$ cat config.mk
export PLATFORM = ihp-sg13g2
export DESIGN_NAME = gemm_tile_scheduler
export DESIGN_NICKNAME = d
export VERILOG_FILES = /design/src/rtl/gemm_tile_scheduler.sv
export SDC_FILE = /design/constraint.sdc
export NUM_CORES = 1
export LEC_CHECK = 0
export BUFFER_PORTS_ARGS = -buffer_cell sg13g2_buf_1
export CORE_MARGIN = 20
export CORE_UTILIZATION = 51
export CTS_BUF_LIST = sg13g2_buf_8
export CTS_CLUSTER_DIAMETER = 200
export DETAILED_ROUTE_END_ITERATION = 10
export PLACE_DENSITY = 0.78
export SLEW_MARGIN = 20
export SYNTH_ARGS = -nofsm -noshare
export SYNTH_HDL_FRONTEND = slang
export SYNTH_SLANG_ARGS = --single-unit
$ cat constraint.sdc
create_clock -name i_clk -period 1.6 [get_ports i_clk]
set_input_delay 0.32 -clock i_clk [delete_from_list [all_inputs] [get_ports i_clk]]
set_output_delay 0.32 -clock i_clk [all_outputs]
set_load 0.05 [all_outputs]
$ cat src/rtl/gemm_tile_scheduler.sv
// Ping-pong tile scheduler: fills one BRAM half with job N+1 (left, then right matrix)
// while the compute engine consumes job N from the other half; jobs retire in issue order.
module gemm_tile_scheduler #(
    parameter int ADDR_W      = 25,
    parameter int LEN_W       = 12,
    parameter int TILE_ADDR_W = 11,
    parameter int BUF_LINES   = 1024
) (
    input  logic                   i_clk,
    input  logic                   i_reset_n,
    input  logic                   i_job_valid,
    output logic                   o_job_ready,
    input  logic [ADDR_W-1:0]      i_job_left_addr,
    input  logic [ADDR_W-1:0]      i_job_right_addr,
    input  logic [LEN_W-1:0]       i_job_len,
    output logic                   o_fetch_en,
    output logic [ADDR_W-1:0]      o_fetch_addr,
    output logic [LEN_W-1:0]       o_fetch_len,
    output logic [TILE_ADDR_W-1:0] o_fetch_bram_base,
    input  logic                   i_fetch_done,
    output logic                   o_tile_en,
    output logic [TILE_ADDR_W-1:0] o_tile_left_addr,
    output logic [TILE_ADDR_W-1:0] o_tile_right_addr,
    input  logic                   i_tile_done,
    output logic                   o_busy,
    output logic [15:0]            o_jobs_done,
    output logic                   o_err,
    output logic [3:0]             o_state
);

    typedef enum logic [2:0] {
        F_IDLE   = 3'd0,
        F_LEFT   = 3'd1,
        F_WAIT_L = 3'd2,
        F_RIGHT  = 3'd3,
        F_WAIT_R = 3'd4
    } fetch_state_t;

    typedef enum logic [1:0] {C_IDLE, C_RUN, C_WAIT} cmp_state_t;

    typedef enum logic [1:0] {B_FREE, B_FILLING, B_FULL, B_COMPUTING} buf_state_t;

    localparam logic [TILE_ADDR_W-1:0] BASE1   = TILE_ADDR_W'(BUF_LINES);
    localparam logic [LEN_W:0]         MAX_DBL = (LEN_W+1)'(BUF_LINES);

    fetch_state_t           fstate_q;
    cmp_state_t             cstate_q;
    buf_state_t             buf_q  [2];
    logic [LEN_W-1:0]       blen_q [2];
    logic                   fill_ptr_q;
    logic                   cmp_ptr_q;
    logic                   job_ready_q;
    logic                   fetch_en_q;
    logic [ADDR_W-1:0]      fetch_addr_q;
    logic [ADDR_W-1:0]      right_addr_q;
    logic [LEN_W-1:0]       fetch_len_q;
    logic [TILE_ADDR_W-1:0] fetch_base_q;
    logic                   tile_en_q;
    logic [TILE_ADDR_W-1:0] tile_left_q;
    logic [TILE_ADDR_W-1:0] tile_right_q;
    logic [15:0]            jobs_done_q;
    logic                   err_q;

    logic                   accept;
    logic                   len_ok;
    logic [LEN_W:0]         dbl_len;
    logic                   fill_start;
    logic                   fill_done;
    logic                   cmp_start;
    logic                   cmp_done;
    logic                   stray_fetch;
    logic                   stray_tile;
    logic [TILE_ADDR_W-1:0] cmp_base;

    assign dbl_len     = {i_job_len, 1'b0};
    assign len_ok      = (i_job_len != '0) && (dbl_len <= MAX_DBL);
    assign accept      = i_job_valid && job_ready_q;
    assign fill_start  = accept && len_ok;
    assign fill_done   = (fstate_q == F_WAIT_R) && i_fetch_done;
    assign cmp_start   = (cstate_q == C_IDLE) && (buf_q[cmp_ptr_q] == B_FULL);
    assign cmp_done    = (cstate_q == C_WAIT) && i_tile_done;
    assign stray_fetch = i_fetch_done && (fstate_q != F_WAIT_L) && (fstate_q != F_WAIT_R);
    assign stray_tile  = i_tile_done && (cstate_q != C_WAIT);
    assign cmp_base    = cmp_ptr_q ? BASE1 : '0;

    // Each event only ever touches the buffer its own pointer selects, and the
    // buffer states they require are disjoint, so at most one branch fires per buffer.
    always_ff @(posedge i_clk) begin
        for (int b = 0; b < 2; b++) begin
            if (!i_reset_n) begin
                buf_q[b]  <= B_FREE;
                blen_q[b] <= '0;
            end else if (fill_start && fill_ptr_q == 1'(b)) begin
                buf_q[b]  <= B_FILLING;
                blen_q[b] <= i_job_len;
            end else if (fill_done && fill_ptr_q == 1'(b)) begin
                buf_q[b] <= B_FULL;
            end else if (cmp_start && cmp_ptr_q == 1'(b)) begin
                buf_q[b] <= B_COMPUTING;
            end else if (cmp_done && cmp_ptr_q == 1'(b)) begin
                buf_q[b] <= B_FREE;
            end
        end
    end

    always_ff @(posedge i_clk) begin
        if (!i_reset_n) begin
            fstate_q     <= F_IDLE;
            fill_ptr_q   <= 1'b0;
            job_ready_q  <= 1'b0;
            fetch_en_q   <= 1'b0;
            fetch_addr_q <= '0;
            right_addr_q <= '0;
            fetch_len_q  <= '0;
            fetch_base_q <= '0;
        end else begin
            fetch_en_q  <= 1'b0;
            // Ready is registered from the current state; masking with accept keeps it
            // from staying high for a second handshake in the cycle after a take.
            job_ready_q <= (fstate_q == F_IDLE) && (buf_q[fill_ptr_q] == B_FREE) && !accept;
            case (fstate_q)
                F_IDLE: if (fill_start) begin
                    fstate_q     <= F_LEFT;
                    fetch_en_q   <= 1'b1;
                    fetch_addr_q <= i_job_left_addr;
                    fetch_len_q  <= i_job_len;
                    fetch_base_q <= fill_ptr_q ? BASE1 : '0;
                    right_addr_q <= i_job_right_addr;
                end
                F_LEFT: fstate_q <= F_WAIT_L;
                F_WAIT_L: if (i_fetch_done) begin
                    fstate_q     <= F_RIGHT;
                    fetch_en_q   <= 1'b1;
                    fetch_addr_q <= right_addr_q;
                    fetch_base_q <= fetch_base_q + TILE_ADDR_W'(fetch_len_q);
                end
                F_RIGHT: fstate_q <= F_WAIT_R;
                F_WAIT_R: if (i_fetch_done) begin
                    fstate_q   <= F_IDLE;
                    fill_ptr_q <= ~fill_ptr_q;
                end
                default: fstate_q <= F_IDLE;
            endcase
        end
    end

    always_ff @(posedge i_clk) begin
        if (!i_reset_n) begin
            cstate_q     <= C_IDLE;
            cmp_ptr_q    <= 1'b0;
            tile_en_q    <= 1'b0;
            tile_left_q  <= '0;
            tile_right_q <= '0;
            jobs_done_q  <= '0;
        end else begin
            tile_en_q <= 1'b0;
            case (cstate_q)
                C_IDLE: if (cmp_start) begin
                    cstate_q     <= C_RUN;
                    tile_en_q    <= 1'b1;
                    tile_left_q  <= cmp_base;
                    tile_right_q <= cmp_base + TILE_ADDR_W'(blen_q[cmp_ptr_q]);
                end
                C_RUN: cstate_q <= C_WAIT;
                C_WAIT: if (i_tile_done) begin
                    cstate_q    <= C_IDLE;
                    cmp_ptr_q   <= ~cmp_ptr_q;
                    jobs_done_q <= jobs_done_q + 16'd1;
                end
                default: cstate_q <= C_IDLE;
            endcase
        end
    end

    always_ff @(posedge i_clk) begin
        if (!i_reset_n) begin
            err_q <= 1'b0;
        end else if ((accept && !len_ok) || stray_fetch || stray_tile) begin
            err_q <= 1'b1;
        end
    end

    assign o_job_ready       = job_ready_q;
    assign o_fetch_en        = fetch_en_q;
    assign o_fetch_addr      = fetch_addr_q;
    assign o_fetch_len       = fetch_len_q;
    assign o_fetch_bram_base = fetch_base_q;
    assign o_tile_en         = tile_en_q;
    assign o_tile_left_addr  = tile_left_q;
    assign o_tile_right_addr = tile_right_q;
    assign o_jobs_done       = jobs_done_q;
    assign o_err             = err_q;
    assign o_busy            = (fstate_q != F_IDLE) || (cstate_q != C_IDLE) ||
                               (buf_q[0] != B_FREE) || (buf_q[1] != B_FREE);
    assign o_state           = {fstate_q, cstate_q != C_IDLE};

endmodule

$ cat ihp-sg13g2_excerpts/config.mk
# From ihp-sg13g2/config.mk (excerpt)
# The design's config.mk overrides what is set with ?=.
export DONT_USE_CELLS += \
sg13g2_lgcp_1 \
sg13g2_sighold \
sg13g2_slgcp_1 \
sg13g2_dfrbp_2
export IO_PLACER_V ?= Metal2
export IO_PLACER_H ?= Metal3
export MIN_ROUTING_LAYER    ?= Metal2
export MAX_ROUTING_LAYER    ?= Metal5
$ cat ihp-sg13g2_excerpts/tech.lef
# From ihp-sg13g2/lef/sg13g2_tech.lef (excerpt)
LAYER Metal2
  TYPE ROUTING ;
  DIRECTION VERTICAL ;
  PITCH 0.48 ;
  WIDTH 0.20 ;
END Metal2
LAYER Metal3
  TYPE ROUTING ;
  DIRECTION HORIZONTAL ;
  PITCH 0.42 ;
  WIDTH 0.20 ;
END Metal3
LAYER Metal4
  TYPE ROUTING ;
  DIRECTION VERTICAL ;
  PITCH 0.48 ;
  WIDTH 0.20 ;
END Metal4
LAYER Metal5
  TYPE ROUTING ;
  DIRECTION HORIZONTAL ;
  PITCH 0.42 ;
  WIDTH 0.20 ;
END Metal5
# From ihp-sg13g2/lef/sg13g2_stdcell.lef (excerpt)
SITE CoreSite
  CLASS CORE ;
  SIZE 0.48 BY 3.78 ;
END CoreSite
$ cat ihp-sg13g2_excerpts/setRC.tcl
# From ihp-sg13g2/setRC.tcl (excerpt)
# Resistance in kohm and capacitance in pF, per um of wire. Final timing uses extracted values instead.
set_layer_rc -layer Metal2 -resistance 2.53519E-03 -capacitance 1.69121E-04
set_layer_rc -layer Metal3 -resistance 1.54329E-03 -capacitance 1.82832E-04
set_layer_rc -layer Metal4 -resistance 6.31424E-04 -capacitance 1.66454E-04
set_layer_rc -layer Metal5 -resistance 6.84051E-04 -capacitance 8.57431E-05
set_wire_rc -signal -resistance 2.07259E-03 -capacitance 1.73072E-04
set_wire_rc -clock -resistance 2.48603E-03 -capacitance 1.44812E-04
$ cat ihp-sg13g2_excerpts/cells.lib
/* An excerpt, not the whole library; the values are those that the flow read. It holds, for a
   selection of cell families, the type with the most total area after synthesis of the first run.
   Some cells of the worst setup path after layout of the first run are included. Delay tables are
   given for some arcs of that path, cut to the rows and columns near its slews and loads. Further
   tables are examples, with their first few index points only. Other cells, attributes and tables
   are omitted. */
/* ihp-sg13g2/lib/sg13g2_stdcell_typ_1p20V_25C.lib */
library (sg13g2_stdcell_typ_1p20V_25C) {
  delay_model : table_lookup;
  capacitive_load_unit (1,pf);
  leakage_power_unit : "1pW";
  time_unit : "1ns";
  voltage_unit : "1V";
  nom_temperature : 25;
  nom_voltage : 1.2;
  operating_conditions (sg13g2_stdcell_typ_1p20V_25C) {
    process : 1;
    temperature : 25;
    voltage : 1.2;
  }
  power_lut_template (POWER_7x7ds1) {
    variable_1 : input_transition_time;
    variable_2 : total_output_net_capacitance;
  }
  lu_table_template (TIMING_DELAY_7x7ds1) {
    variable_1 : input_net_transition;
    variable_2 : total_output_net_capacitance;
  }
  power_lut_template (passive_POWER_7x1ds1) {
    variable_1 : input_transition_time;
  }
  cell (sg13g2_and2_1) {
    area : 9.072;
    cell_leakage_power : 137.61;
    pin (X) {
      direction : "output";
      function : "(A*B)";
      max_capacitance : 0.3;
    }
    pin (A) {
      direction : "input";
      capacitance : 0.00254256;
    }
    pin (B) {
      direction : "input";
      capacitance : 0.00253612;
    }
  }
  cell (sg13g2_buf_4) {
    area : 14.5152;
    pin (X) {
      direction : "output";
      function : "A";
      max_capacitance : 1.2;
      timing () {
        related_pin : "A";
        timing_sense : positive_unate;
        timing_type : combinational;
        cell_fall (TIMING_DELAY_7x7ds1) {
          index_1 ("0.0966, 0.174, 0.3294");
          index_2 ("0.001, 0.0936");
          values ( \
            "0.0998451, 0.165055", \
            "0.124525, 0.191821", \
            "0.159644, 0.231784" \
          );
        }
      }
    }
    pin (A) {
      direction : "input";
      capacitance : 0.00370215;
    }
  }
  cell (sg13g2_dfrbpq_1) {
    area : 48.9888;
    cell_leakage_power : 510.516;
    pin (Q) {
      direction : "output";
      function : "IQ";
      max_capacitance : 0.3;
      timing () {
        related_pin : "CLK";
        timing_sense : non_unate;
        timing_type : rising_edge;
        cell_fall (TIMING_DELAY_7x7ds1) {
          index_1 ("0.0186, 0.0966");
          index_2 ("0.001, 0.0234, 0.039, 0.0648");
          values ( \
            "0.154285, 0.209118, 0.243731, 0.300859", \
            "0.191894, 0.246853, 0.281603, 0.338701" \
          );
        }
      }
    }
    pin (CLK) {
      direction : "input";
      capacitance : 0.00276968;
      internal_power () {
        rise_power (passive_POWER_7x1ds1) {
          index_1 ("0.0186, 0.0966");
          values ( \
            "0.0110468, 0.0106605" \
          );
        }
      }
    }
    pin (D) {
      direction : "input";
      capacitance : 0.00141962;
    }
    pin (RESET_B) {
      direction : "input";
      capacitance : 0.00508666;
    }
    ff (IQ,IQN) {
      clear : "RESET_B'";
      clocked_on : "CLK";
      next_state : "D";
    }
  }
  cell (sg13g2_inv_1) {
    area : 5.4432;
    pin (Y) {
      direction : "output";
      function : "!(A)";
      max_capacitance : 0.3;
      timing () {
        related_pin : "A";
        timing_sense : negative_unate;
        timing_type : combinational;
        cell_fall (TIMING_DELAY_7x7ds1) {
          index_1 ("0.0186, 0.0966");
          index_2 ("0.001, 0.0234");
          values ( \
            "0.0198838, 0.0721482", \
            "0.0396842, 0.11785" \
          );
        }
      }
    }
    pin (A) {
      direction : "input";
      capacitance : 0.00286745;
    }
  }
  cell (sg13g2_mux2_1) {
    area : 18.144;
    cell_leakage_power : 246.339;
    pin (X) {
      direction : "output";
      function : "(!S*A0)+(S*A1)";
      max_capacitance : 0.3;
      internal_power () {
        related_pin : "S";
        rise_power (POWER_7x7ds1) {
          index_1 ("0.0186, 0.0966");
          index_2 ("0.001, 0.0234");
          values ( \
            "0.00907677, 0.00945737", \
            "0.00898543, 0.00934673" \
          );
        }
      }
    }
    pin (A0) {
      direction : "input";
      capacitance : 0.00278055;
    }
    pin (A1) {
      direction : "input";
      capacitance : 0.00288461;
    }
    pin (S) {
      direction : "input";
      capacitance : 0.00505031;
    }
  }
  cell (sg13g2_nand4_1) {
    area : 10.8864;
    pin (Y) {
      direction : "output";
      function : "!(A*B*C*D)";
      max_capacitance : 0.3;
      timing () {
        related_pin : "B";
        timing_sense : negative_unate;
        timing_type : combinational;
        cell_fall (TIMING_DELAY_7x7ds1) {
          index_1 ("0.0186, 0.0966, 0.174");
          index_2 ("0.001, 0.0234");
          values ( \
            "0.0712232, 0.249198", \
            "0.0971045, 0.281225", \
            "0.115536, 0.311595" \
          );
        }
      }
    }
    pin (A) {
      direction : "input";
      capacitance : 0.00287103;
    }
    pin (B) {
      direction : "input";
      capacitance : 0.00301034;
    }
    pin (C) {
      direction : "input";
      capacitance : 0.00302907;
    }
    pin (D) {
      direction : "input";
      capacitance : 0.00299934;
    }
  }
  cell (sg13g2_nor2_1) {
    area : 7.2576;
    pin (Y) {
      direction : "output";
      function : "!(A+B)";
      max_capacitance : 0.3;
      timing () {
        related_pin : "B";
        timing_sense : negative_unate;
        timing_type : combinational;
        cell_rise (TIMING_DELAY_7x7ds1) {
          index_1 ("0.0186, 0.0966, 0.174");
          index_2 ("0.001, 0.0234");
          values ( \
            "0.0354437, 0.167884", \
            "0.0583183, 0.203188", \
            "0.0706742, 0.236449" \
          );
        }
      }
    }
    pin (A) {
      direction : "input";
      capacitance : 0.00304068;
    }
    pin (B) {
      direction : "input";
      capacitance : 0.00291906;
    }
  }
}
=== After elaboration in Yosys (flattened, before gate mapping) ===
Memories as Yosys holds them, arrays and structs flattened. A register that Yosys moved wholly into a read port is not among the register bits.
Index checks and enable logic that the tools add are counted.

* Flip-flop bits (word level): 122
* Memory bits (writable): 28
* Bits of input ports: 67
* Output and inout bits: 95
* Logic and storage cells: 164
* Memories kept: 2

{| class="wikitable"
|+ Memory list
! memory !! words !! width !! read ports !! clocked after memory_dff !! write ports !! RTL line !! source
|-
| blen_q || 2 || 12 || 1 || 1 || 2 || 49 || <nowiki>logic [LEN_W-1:0] blen_q [2];</nowiki>
|-
| buf_q || 2 || 2 || 4 || 2 || 2 || 48 || <nowiki>buf_state_t buf_q [2];</nowiki>
|}

* Add/subtract/negate cells: 3
* $lt $le $gt $ge: 1
* Eq/ne operators: 15
* Multiplexer cells: 72
* Bitwise logic cells: 12
* Reductions and logical operators: 44

{| class="wikitable"
|+ Operators by type and width
! cell !! count
|-
| 25-bit 2-to-1 mux || 2
|-
| 25-bit case mux with 2 select lines || 1
|-
| 1-bit 2-to-1 mux || 46
|-
| 11-bit 2-to-1 mux || 4
|-
| 12-bit 2-to-1 mux || 2
|-
| 11-bit adder || 2
|-
| 11-bit case mux with 2 select lines || 1
|-
| 1-bit logical AND || 20
|-
| 2-bit 2-to-1 mux || 10
|-
| 16-bit by 1-bit adder with 16-bit output, second input constant || 1
|-
| 3-bit case mux with 5 select lines || 1
|-
| 13-bit by 11-bit <= comparator with 1-bit output, second input constant || 1
|-
| 2-bit inequality test, second input constant || 6
|-
| 2-bit AND reduction || 6
|-
| 12-bit nonzero test || 1
|-
| 1-bit OR || 10
|-
| 3-bit 2-to-1 mux || 3
|-
| 2-bit nonzero test || 4
|-
| 3-bit by 2-bit equality test with 1-bit output, second input constant || 2
|-
| 2-bit case mux with 3 select lines || 1
|-
| 3-bit AND reduction || 2
|-
| 1-bit logical OR || 5
|-
| 2-bit equality test, second input constant || 2
|-
| 2-bit zero test || 2
|-
| other kinds (10) || 12
|}

=== Logic depth before layout (Yosys ltp) ===
Gate-level depths: netlist of the first run.

* Depth in word-level cells: 11
* Gate-level depth with buffers: 10
* Gate-level depth less buffers: 7

=== Worst setup path after synthesis of the first run ===
Ideal clock, no wire load.

* Path type: register to register
* Start point: reg jobs_done_q[0] (netlist: o_jobs_done[0])
* End point: reg jobs_done_q[15] (netlist: o_jobs_done[15])
* Library setup time: 0.121 ns
* Arrival: 1.421 ns
* Required time: 1.479 ns
* Slack: 0.058 ns
* Stages on the path, launching flop included: 8
* Path buffers: 0
* Period minus slack after synthesis: 1.542 ns
* Cells stage by stage: dfrbpq_1 -> nand3_1 -> nor4_2 -> nand4_1 -> nor3_2 -> nand4_1 -> xor2_1 -> nor2_2

* Cells in the longest elaborated chain, start to end: 1

{| class="wikitable"
|+ RTL lines
! what !! RTL line !! source
|-
| from (decl) || 61 || <nowiki>logic [15:0] jobs_done_q;</nowiki>
|-
| from (signal assigned) || 168 || <nowiki>jobs_done_q <= jobs_done_q + 16'd1;</nowiki>
|-
| 16-bit by 1-bit adder with 16-bit output || 168 ||
|}

Every way passes these cells.
A chain may end at the register's enable or synchronous reset.

=== Final worst setup path of the first run ===
* Start point: reg fstate_q[0]
* End point: out o_busy

* Cells in the longest elaborated chain, start to end: 4

{| class="wikitable"
|+ RTL lines
! what !! RTL line !! source
|-
| from (decl) || 46 || <nowiki>fetch_state_t fstate_q;</nowiki>
|-
| from (signal assigned) || 108 || <nowiki>fstate_q <= F_IDLE;</nowiki>
|-
| from (signal assigned) || 123 || <nowiki>fstate_q <= F_LEFT;</nowiki>
|-
| from (signal assigned) || 130 || <nowiki>F_LEFT: fstate_q <= F_WAIT_L;</nowiki>
|-
| 3-bit nonzero test || 193 || <nowiki>assign o_busy = (fstate_q != F_IDLE) || (cstate_q != C_IDLE) ||</nowiki>
|-
| 1-bit logical OR (2 in series) || 193 ||
|-
| 1-bit logical OR || 194 || <nowiki>(buf_q[0] != B_FREE) || (buf_q[1] != B_FREE);</nowiki>
|-
| to (decl) || 25 || <nowiki>output logic o_busy,</nowiki>
|}

Every way passes these cells.

=== Use of the excerpt's cells after synthesis of the first run ===
{| class="wikitable"
|+ Cells by type
! cell type !! count !! area of all instances (um^2)
|-
| dfrbpq_1 || 140 || 6858.4
|-
| mux2_1 || 57 || 1034.2
|-
| and2_1 || 97 || 880.0
|-
| nor2_1 || 93 || 675.0
|-
| inv_1 || 19 || 103.4
|-
| nand4_1 || 8 || 87.1
|-
| buf_4 || 1 || 14.5
|-
| types not in the excerpt (26) || 325 || 3225.8
|-
| all cells || 740 || 12878.4
|}

=== Cell delays on the worst setup path of the routed design of the first run ===
Extracted parasitics: loads include the wires, and delays are computed at the effective capacitance, not at the whole load.

* Path type: register to output
* Launch clock arrival: 0.2928 ns

{| class="wikitable"
|+ Arcs
! cell type !! pins !! edges !! wire delay to the input (ns) !! slew at the input (ns) !! fanout !! output load (pF) !! arc delay (ns)
|-
| dfrbpq_1 || CLK to Q || rise to fall || 0.0000 || 0.0226 || 7 || 0.0308 || 0.2272
|-
| nor2_1 || B to Y || fall to rise || 0.0005 || 0.1000 || 2 || 0.0075 || 0.1014
|-
| inv_1 || A to Y || rise to fall || 0.0000 || 0.0897 || 3 || 0.0114 || 0.0732
|-
| nor2_1 || B to Y || fall to rise || 0.0001 || 0.0538 || 2 || 0.0154 || 0.1341
|-
| nand4_1 || B to Y || rise to fall || 0.0002 || 0.1435 || 1 || 0.0100 || 0.1853
|-
| buf_4 || A to X || fall to fall || 0.0002 || 0.1514 || 1 || 0.0521 || 0.1537
|}

* Arrival: 1.1693 ns
* Required time: 1.2800 ns
* Slack: 0.1107 ns

==> impl_metrics.toml, run 1 <==
[synthesis]
ys_ff_latch = 140
syn_avg_cell_area_um2 = 17.4
synthesis.yosys.warnings = 1
seq_area_frac_synth_pct = 53.3
gate_count_of_the_mapped_netlist = 740
ys.flop_type = "dfrbpq_1"
mappedNetlistArea_mm2 = 0.0129
netlist-cell-type-count = 33

[worst_setup_path]
timing.setup.critical_path_class = "flop to primary output"
setup.worst_path.start_class = "flop"
worst-r2r-cell-count = 7
cp_max_fo = 7
timing.critical_path.arrival_ns = 1.17
critical_path.reg2reg.startpoint = "o_fetch_len[6]"
worst_ep_required_time_ns = 1.28
r2r_slack_ns = 0.12
end_kind = "primary output"
ff_to_ff_end = "o_fetch_bram_base[10]"

[clock_tree]
htree_num_levels = 5
clk_pin_slew_worst_paths_ns = 0.02
cts_resized = 0
post_cts_setup_repair_buffer_count = 0
cts_hold_buf = 0
clock_sinks = 140
tritoncts.num_buffers = 49
cts_root_buffer = "buf_8"
cts_tree = "done"
clk-insertion-delay-late_ns = 0.30
clock_path_buffers = 3

[power]
worst_ir_drop_vdd_uv = 9470
p_per_area_mw_per_mm2 = 516
power_leakage_nw = 580

[floorplan]
die_y_um = 199
fp.coreArea_mm2 = 0.0245
tapCellCount = 0
die_w_um = 199
rows = 41
floorplan.initialDensity_pct = 52.5
die-area_mm2 = 0.0396
design.portCount = 162

[global_route]
first_global_vias = 6172
grt_antenna_before_repair = 0
grt_usage_pct = 9.41
grt_max_degree = 17
grt_pass1_wl_mm = 42.5
grt-ovfl-total = 0

[placement]
placement.io_buffers = 151
dp_hpwl_mm = 21.7
gpl.final_weighted_congestion = 0.527
pre_cts_ws_ns = -0.237
dp_cells = 1076

[layout]
final.fill_count = 1217
final_cell_count_no_fill = 1137
num_antenna_cells = 0
area_growth_pct = 29.7
final_net_count = 1194
drive_above_1_share_pct = 7.04
final_cell_mix = "buf_1 (229), dfrbpq_1 (140), tiehi (140)"
final_common_cell = "buf_1"

[min_path]
hold_class = "input port to flop"
worst_hold_path.num_cells = 2
end_point_of_the_most_critical_hold_path = "right_addr_q[22]"
hold_path_startpoint = "i_reset_n"

[drt]
dr.first_iter.drc_count = 279
remaining_drc_errors = 0
vias = 5987
wl_per_cell_um = 24.2
drt_wl_total_mm = 27.5
detailedRoute.firstPassIterationCount = 4
routed_via_density = 5.27
ant_nets = 0

[sta]
worst_slew_pin_slew_ns = 0.257
hold_violations = 0
finalCriticalPeriod_ns = 1.49
setup_viol = 0
post-route-period-util_pct = 93.1
grt_setup_unrepaired = "true"
timing.final.ws_setup_ns = 0.111
slew_violations = 0
max_fanout_violation_count = 1
timing.clock.skew_ns = 0.0114
relSlewSlack_pct = 89.7
fmaxAchievable_mhz = 671

[flow_run]
max-cap-violations = 0

[outcome]
failed_checks = "fanout limit"
status = "complete, but fails checks"
-- sequential cells by signal, indices dropped and copies added (netlist names), 2 cells and up, named ones only --
name and cells:
o_fetch_addr 25, o_fetch_bram_base 11, o_tile_right_addr 11, cstate_q 2
buf_q 4, blen_q 22, o_fetch_len 12, fstate_q 3
right_addr_q 25, o_jobs_done 16
-- cell families after synthesis --
kind of cell | Yosys count | synth area share [%]
compound gates | 103 | 8.75
buf+inv | 86 | 4.69
other cells | 2 | 0.113
flops | 140 | 53.3
xor+xnor | 23 | 2.59
mux | 57 | 8.03
simple gates | 329 | 22.6
-- how the worst max path moves through the flow --
stage                    from          endpoint  depth (start not counted)
2_1_floorplan  o_jobs_done[0]   o_jobs_done[15]                          7
3_3_place_gp     i_job_len[3]   right_addr_q[6]                         11
3_5_place_dp     i_job_len[3]  o_fetch_addr[21]                         12
4_1_cts           fstate_q[0]            o_busy                          5
5_1_grt           fstate_q[0]            o_busy                          5
6_report          fstate_q[0]            o_busy                          5
-- critical path, stage by stage, from the launching register on --
cell	delay [ns]
dfrbpq_1	0.23
nor2_1	0.10
inv_1	0.07
nor2_1	0.13
nand4_1	0.19
buf_4	0.15
-- metrics by stage --
stage | utilization [%] | hold slack [ns] | power, mW | TNS, ns | instance area (um2)
floorplan | - | 0.264 | 5.10 | 0 | 14000
finish | 68.0 | 0.245 | 8.61 | 0 | 16700
global placement | 63.0 | 0.273 | 5.23 | -16.64 | 15500
detailed placement | 63.0 | 0.280 | 5.24 | -17.65 | 15500
global route | 68.0 | 0.229 | 8.87 | -0.0346 | 16700
CTS | 68.0 | 0.231 | 8.64 | 0 | 16700
-- Yosys cell counts, types with 7 or more instances --
library cell | n | area (um2)
mux2_1 | 57 | 1030
and2_1 | 97 | 880
a221oi_1 | 31 | 450
xnor2_1 | 13 | 189
nand3_1 | 15 | 136
or3_1 | 7 | 88.9
xor2_1 | 10 | 145
nor3_1 | 34 | 308
and3_1 | 9 | 114
dfrbpq_1 | 140 | 6860
nand3b_1 | 7 | 88.9
o21ai_1 | 22 | 200
nor2_1 | 93 | 675
a21oi_1 | 41 | 372
nand2b_1 | 8 | 72.6
nor2b_1 | 14 | 127
nand2_1 | 24 | 174
inv_1 | 19 | 103
nand4_1 | 8 | 87.1
buf_1 | 62 | 450
-- where the power goes --
| group | total (mW) | switching, mW | internal, mW |
|---|---|---|---|
| registers | 4.82 | 0.0193 | 4.80 |
| clock network | 3.40 | 1.14 | 2.26 |
| logic | 0.394 | 0.266 | 0.127 |
-- routing by layer --
layer	track usage [%]	share of wire [%]	vias to the layer above	wire length, um
Metal5	0	0.091	-	25
Metal4	0.0905	2.6	3	729
Metal3	14.4	43	99	11800
Metal2	24.3	54	2617	14900
Metal1	-	-	3268	-
-- final cells by class --
cell class / instances / area, um2 / share of cell area, %
Sequential cell: 140 / 6860 / 41.1
Multi-Input combinational cell: 512 / 5410 / 32.4
Timing Repair Buffer: 255 / 2020 / 12.1
Clock buffer: 49 / 1160 / 6.92
Tie cell: 150 / 1090 / 6.52
Inverter: 19 / 103 / 0.619
Clock inverter: 12 / 65.3 / 0.391
Note: power is estimated with default switching activity, not from simulation.
==> run 2, diff against run 1 <==
--- a/config.mk
+++ b/config.mk
@@ -6,8 +6,10 @@
 export NUM_CORES = 1
 export LEC_CHECK = 0
 export BUFFER_PORTS_ARGS = -buffer_cell sg13g2_buf_1
-export CORE_MARGIN = 20
-export CORE_UTILIZATION = 51
+export CELL_PAD_IN_SITES_DETAIL_PLACEMENT = 2
+export CELL_PAD_IN_SITES_GLOBAL_PLACEMENT = 2
+export CORE_MARGIN = 24
+export CORE_UTILIZATION = 34
 export CTS_BUF_LIST = sg13g2_buf_8
 export CTS_CLUSTER_DIAMETER = 200
 export DETAILED_ROUTE_END_ITERATION = 10
==> run 2 against run 1 <==
The flow still finishes with violations (fanout limit). First-iteration DRC count is 0.36% higher. Clock power is 2% higher. Final cell count grew 0.35%. Clock skew is 0.0061 ns lower. Register-to-register slack barely moved. Non-clock buffer count rose by 4.
==> impl_metrics.toml, run 2 (synthesized netlist as in run 1, its figures left out) <==
[power]
worst_ir_drop_vdd_uv = 7910
p_per_area_mw_per_mm2 = 516
power_leakage_nw = 1300
total_power_mw = 8.70

[layout]
final.fill_count = 2423
post-route-cell-area_mm2 = 0.0169
final_net_count = 1198
utilization_pct = 45.9
num_antenna_cells = 0
final_common_cell = "buf_1"
final_cell_mix = "buf_1 (223), dfrbpq_1 (140), tiehi (140)"
final_cell_count_no_fill = 1141
drive_above_1_share_pct = 8.06
area_growth_pct = 30.9

[clock_tree]
cts_tree = "done"
cts_root_buffer = "buf_8"
tritoncts.num_buffers = 49
cts_hold_buf = 0
clk_pin_slew_worst_paths_ns = 0.03
clk-insertion-delay-late_ns = 0.31
clock_path_buffers = 3
htree_num_levels = 5
clock_sinks = 140

[sta]
slew_violations = 0
hold_violations = 0
final.hold.worst_slack_ns = 0.263
worst_slew_pin_slew_ns = 0.267
timing.clock.skew_ns = 0.00530
relSlewSlack_pct = 89.3
fmaxAchievable_mhz = 676
finalCriticalPeriod_ns = 1.48
setup-tns-final_ns = 0
post-route-period-util_pct = 92.5
setup_viol = 0
timing.final.ws_setup_ns = 0.120
max_fanout_violation_count = 1

[drt]
vias = 6032
drt_wl_total_mm = 33.9
detailedRoute.firstPassIterationCount = 4
remaining_drc_errors = 0
ant_nets = 0
routed_via_density = 5.29
detailroute.wirelength.metal3_mm = 13.9
dr.first_iter.drc_count = 280
routed-wl-metal4_um = 122
drt-metal2-wl_mm = 19.9
wl_per_cell_um = 29.7

[global_route]
grt_pass1_wl_mm = 50.9
grt-ovfl-total = 0
grt_antenna_before_repair = 0
grt_usage_pct = 7.66
grt_max_degree = 17
first_global_vias = 6763

[worst_setup_path]
setup.worst_path.start_class = "flop"
cp_max_fo = 6
worst_ep_required_time_ns = 1.79
end_kind = "flop"
timing.critical_path.arrival_ns = 1.67
timing.setup.critical_path_class = "flop to flop"

[placement]
dpl-instance-area_mm2 = 0.0156
gpl.final_weighted_congestion = 0.528
pre_cts_ws_ns = -0.0926
dp_hpwl_mm = 27.0
dp_cells = 1079
placement.io_buffers = 151

[floorplan]
rows = 50
design.portCount = 162
die-area_mm2 = 0.0589
die_w_um = 243
fp.coreArea_mm2 = 0.0367
die_y_um = 243
tapCellCount = 0
floorplan.initialDensity_pct = 35.1

[outcome]
failed_checks = "fanout limit"
status = "complete, but fails checks"

[flow_run]
max-cap-violations = 0

[min_path]
hold_class = "input port to flop"
[run 2: cell types whose count changed in the layout (fill, tap and decap cells not counted)]
cell and change:
buf_8 +3, buf_1 -6, nor4_2 -1, nor4_1 +1
nand2_2 +1, nor2_2 +2, buf_16 +1, nor2_1 -2
nand2_1 -1, buf_2 +2, buf_4 +4
[run 2: final timing paths]
check	endpoint	start	slack (ns)	cells past startpoint
worst max-delay path	o_fetch_bram_base[6]	fstate_q[2]	0.12	7
worst min-delay path	o_fetch_addr[9]	i_job_left_addr[9]	0.26	4
worst max register to register	o_fetch_bram_base[6]	fstate_q[2]	0.12	7
worst min register to register	o_fetch_len[11]	o_fetch_len[11]	0.27	1
[run 2: routing by layer]
layer	part of all wire [%]	GRT usage (%)
Metal5	0.021	0
Metal4	0.36	0
Metal3	41	11.3
Metal2	59	20.3
[run 2: repair_timing]
item	CTS	global route
setup buffers	0	1
hold endpoints to repair	0	0
resized for setup	2	5
pin swaps	0	3
setup endpoints to repair	1	14
[run 2: critical path: stages (launching register included)]
cell,delay (ns)
dfrbpq_1,0.23
nor2b_1,0.14
nor2b_1,0.21
buf_2,0.17
and2_1,0.20
nand4_1,0.15
a221oi_1,0.17
or3_1,0.11
[run 2: power by group]
group | switching (mW) | internal [mW] | total [mW]
clock | 1.21 | 2.26 | 3.47
combinational | 0.280 | 0.132 | 0.412
sequential | 0.0190 | 4.80 | 4.82
[run 2: final cells by class]
class	count	area [um2]	share of cell area, %
clock buffer	49	1160	6.86
clock inverter	12	65.3	0.388
inverter	19	103	0.614
multi-input combinational	512	5410	32.1
sequential	140	6860	40.7
tie	150	1090	6.46
timing repair buffer	259	2170	12.9
==> run 3, diff against run 2 <==
--- a/config.mk
+++ b/config.mk
@@ -5,15 +5,16 @@
 export SDC_FILE = /design/constraint.sdc
 export NUM_CORES = 1
 export LEC_CHECK = 0
+export ABC_AREA = 1
 export BUFFER_PORTS_ARGS = -buffer_cell sg13g2_buf_1
 export CELL_PAD_IN_SITES_DETAIL_PLACEMENT = 2
 export CELL_PAD_IN_SITES_GLOBAL_PLACEMENT = 2
 export CORE_MARGIN = 24
-export CORE_UTILIZATION = 34
+export CORE_UTILIZATION = 32
 export CTS_BUF_LIST = sg13g2_buf_8
 export CTS_CLUSTER_DIAMETER = 200
 export DETAILED_ROUTE_END_ITERATION = 10
-export PLACE_DENSITY = 0.78
+export PLACE_DENSITY = 0.77
 export SLEW_MARGIN = 20
 export SYNTH_ARGS = -nofsm -noshare
 export SYNTH_HDL_FRONTEND = slang
==> run 3 against run 2 <==
The flow finishes with violations (fanout limit, setup timing). Synthesized cell count increased by 7.0%. Total power increased by 3.5%. Sequential cell count unchanged. Fmax decreased by 10%. Combinational power increased by 51%. Global-route usage increased by 0.10 points. Largest cell class unchanged. Largest power group unchanged.
==> impl_metrics.toml, run 3 <==
[outcome]
status = "complete, but fails checks"
failed_checks = "fanout limit, setup timing"

[drt]
remaining_drc_errors = 0
vias = 6454
wl_per_cell_um = 27.8
drt_wl_total_mm = 35.3
dr.first_iter.drc_count = 250
detailedRoute.firstPassIterationCount = 4
ant_nets = 0
routed_via_density = 5.07

[flow_run]
max-cap-violations = 0

[clock_tree]
cts_hold_buf = 0
clk-insertion-delay-late_ns = 0.31
clock_sinks = 140
htree_num_levels = 5
clock_path_buffers = 3
cts_tree = "done"
cts_root_buffer = "buf_8"
clk_pin_slew_worst_paths_ns = 0.03
tritoncts.num_buffers = 49

[placement]
gpl.final_weighted_congestion = 0.520
pre_cts_ws_ns = -0.652
dp_hpwl_mm = 27.2
placement.io_buffers = 151

[synthesis]
syn_avg_cell_area_um2 = 15.4
netlist-cell-type-count = 29
seq_area_frac_synth_pct = 56.3
synth_top_cells_by_count = "dfrbpq_1 (140), a21oi_1 (130), o21ai_1 (103)"
yosys.area.top_type = "dfrbpq_1"
yosysMostFrequentCell = "dfrbpq_1"
ys_ff_latch = 140
yosys-top-cells-area = "dfrbpq_1 (56%), a21oi_1 (9.7%), o21ai_1 (7.7%)"
gate_count_of_the_mapped_netlist = 792
synthesis.yosys.warnings = 1
fraction_of_post_synthesis_cell_area_in_the_top_cell_type_by_area_pct = 56.3
mappedNetlistArea_mm2 = 0.0122
ys.flop_type = "dfrbpq_1"

[sta]
relSlewSlack_pct = 89.0
post-route-period-util_pct = 103
finalCriticalPeriod_ns = 1.64
fmaxAchievable_mhz = 609
setup_viol = 5
timing.final.ws_setup_ns = -0.0431
grt_setup_unrepaired = "true"
max_fanout_violation_count = 1
worst_slew_pin_slew_ns = 0.275
slew_violations = 0
timing.clock.skew_ns = 0.00916
hold_violations = 0

[layout]
utilization_pct = 45.6
final_cell_mix = "buf_1 (287), tiehi (140), dfrbpq_1 (135)"
final_common_cell = "buf_1"
final_net_count = 1329
final.fill_count = 2536
drive_above_1_share_pct = 11.1
area_growth_pct = 38.0
num_antenna_cells = 0

[power]
worst_ir_drop_vdd_uv = 8820
power_leakage_nw = 1290
p_per_area_mw_per_mm2 = 536
total_power_mw = 9.01

[min_path]
hold_class = "input port to flop"

[worst_setup_path]
end_kind = "flop"
cp_max_fo = 3
setup.worst_path.start_class = "flop"
timing.setup.critical_path_class = "flop to flop"
worst_ep_required_time_ns = 1.78
timing.critical_path.arrival_ns = 1.82

[global_route]
grt_pass1_wl_mm = 51.8
grt_antenna_before_repair = 0
first_global_vias = 7122
grt_usage_pct = 7.76
grt_max_degree = 17
grt-ovfl-total = 0

[floorplan]
design.portCount = 162
fp.coreArea_mm2 = 0.0368
die_y_um = 243
tapCellCount = 0
die_w_um = 243
die-area_mm2 = 0.0591
floorplan.initialDensity_pct = 33.0
rows = 50
## run 3: changes by cell type in the layout (fill, tap and decap cells not counted), moves of 14 or more
cell	change
a21oi_1	+88
a221oi_1	-30
and2_1	-94
buf_1	+64
inv_1	+78
mux2_1	-57
nand2_1	+36
nand2_2	+24
nor2_1	-14
o21ai_1	+81
## run 3: per-layer routing
metal	global-route usage, %	vias to the layer above	wire [um]
Metal5	0	-	0
Metal3	12.1	31	14900
Metal2	19.7	2908	20200
Metal1	-	3515	-
Metal4	0	0	150
## run 3: repair_timing
| action | 4_1_cts | 5_1_grt |
|---|---|---|
| gates resized for setup | 10 | 46 |
| setup buffers | 12 | 28 |
| endpoints found under the setup margin | 12 | 62 |
| pin swaps | 1 | 20 |
## run 3: cell families (layout without fill, tap and decap cells)
family | count (synthesis) | count (layout) | share of synthesized area (%)
flip-flops | 140 | 140 | 56.3
AO/OA/AOI/OAI | 236 | 236 | 17.7
other | 2 | 150 | 0.119
buffers and inverters | 153 | 485 | 7.78
AND/OR/NAND/NOR | 253 | 253 | 17.1
XOR/XNOR | 8 | 8 | 0.954
## run 3: layout make-up
cell class	instances	area, um2	share of cell area, %
Inverter	102	564	3.36
Timing Repair Buffer	322	2580	15.3
Multi-Input combinational cell	497	4480	26.7
Tie cell	150	1090	6.48
Clock buffer	49	1160	6.88
Clock inverter	12	65.3	0.389
Sequential cell	140	6870	40.9
## run 3: final timing paths
kind / startpoint / end / slack (ns) / depth (start not counted)
worst min register to register: blen_q[1][10] / blen_q[1][10] / 0.28 / 1
worst max register to register: cstate_q[0] / o_jobs_done[14] / -0.04 / 18
worst min-delay path: i_job_right_addr[7] / right_addr_q[7] / 0.22 / 3
worst max-delay path: cstate_q[0] / o_jobs_done[14] / -0.04 / 18
## run 3: critical path, stage by stage (launching register included)
cell	delay, ns
dfrbpq_2	0.19
inv_2	0.04
nand3_1	0.08
buf_4	0.10
nor3_2	0.12
nand2_2	0.08
nor2_2	0.08
nand2_2	0.06
nor2_2	0.08
nand2_2	0.06
nor2b_2	0.07
nand2_2	0.06
nor2_2	0.08
nand2_2	0.06
nor2_2	0.07
nand2_2	0.06
nor2b_2	0.08
and2_1	0.11
nor3_2	0.03
## run 3: where the power goes
| group | internal [mW] | switching (mW) |
|---|---|---|
| clock | 2.26 | 1.20 |
| combinational | 0.163 | 0.460 |
| sequential | 4.89 | 0.0365 |
| total | 7.31 | 1.70 |
## run 3: metrics by stage
step / hold slack, ns / cell area, um2 / instances / TNS (ns)
finish: 0.221 / 16800 / 1272 / -0.0994
global route: 0.195 / 16800 / 1272 / -1.22
CTS: 0.194 / 16400 / 1244 / -0.000886
detailed placement: 0.271 / 15100 / 1171 / -26.46
global placement: 0.266 / 15100 / 1169 / -13.06
floorplan: 0.256 / 13300 / 940 / -0.118
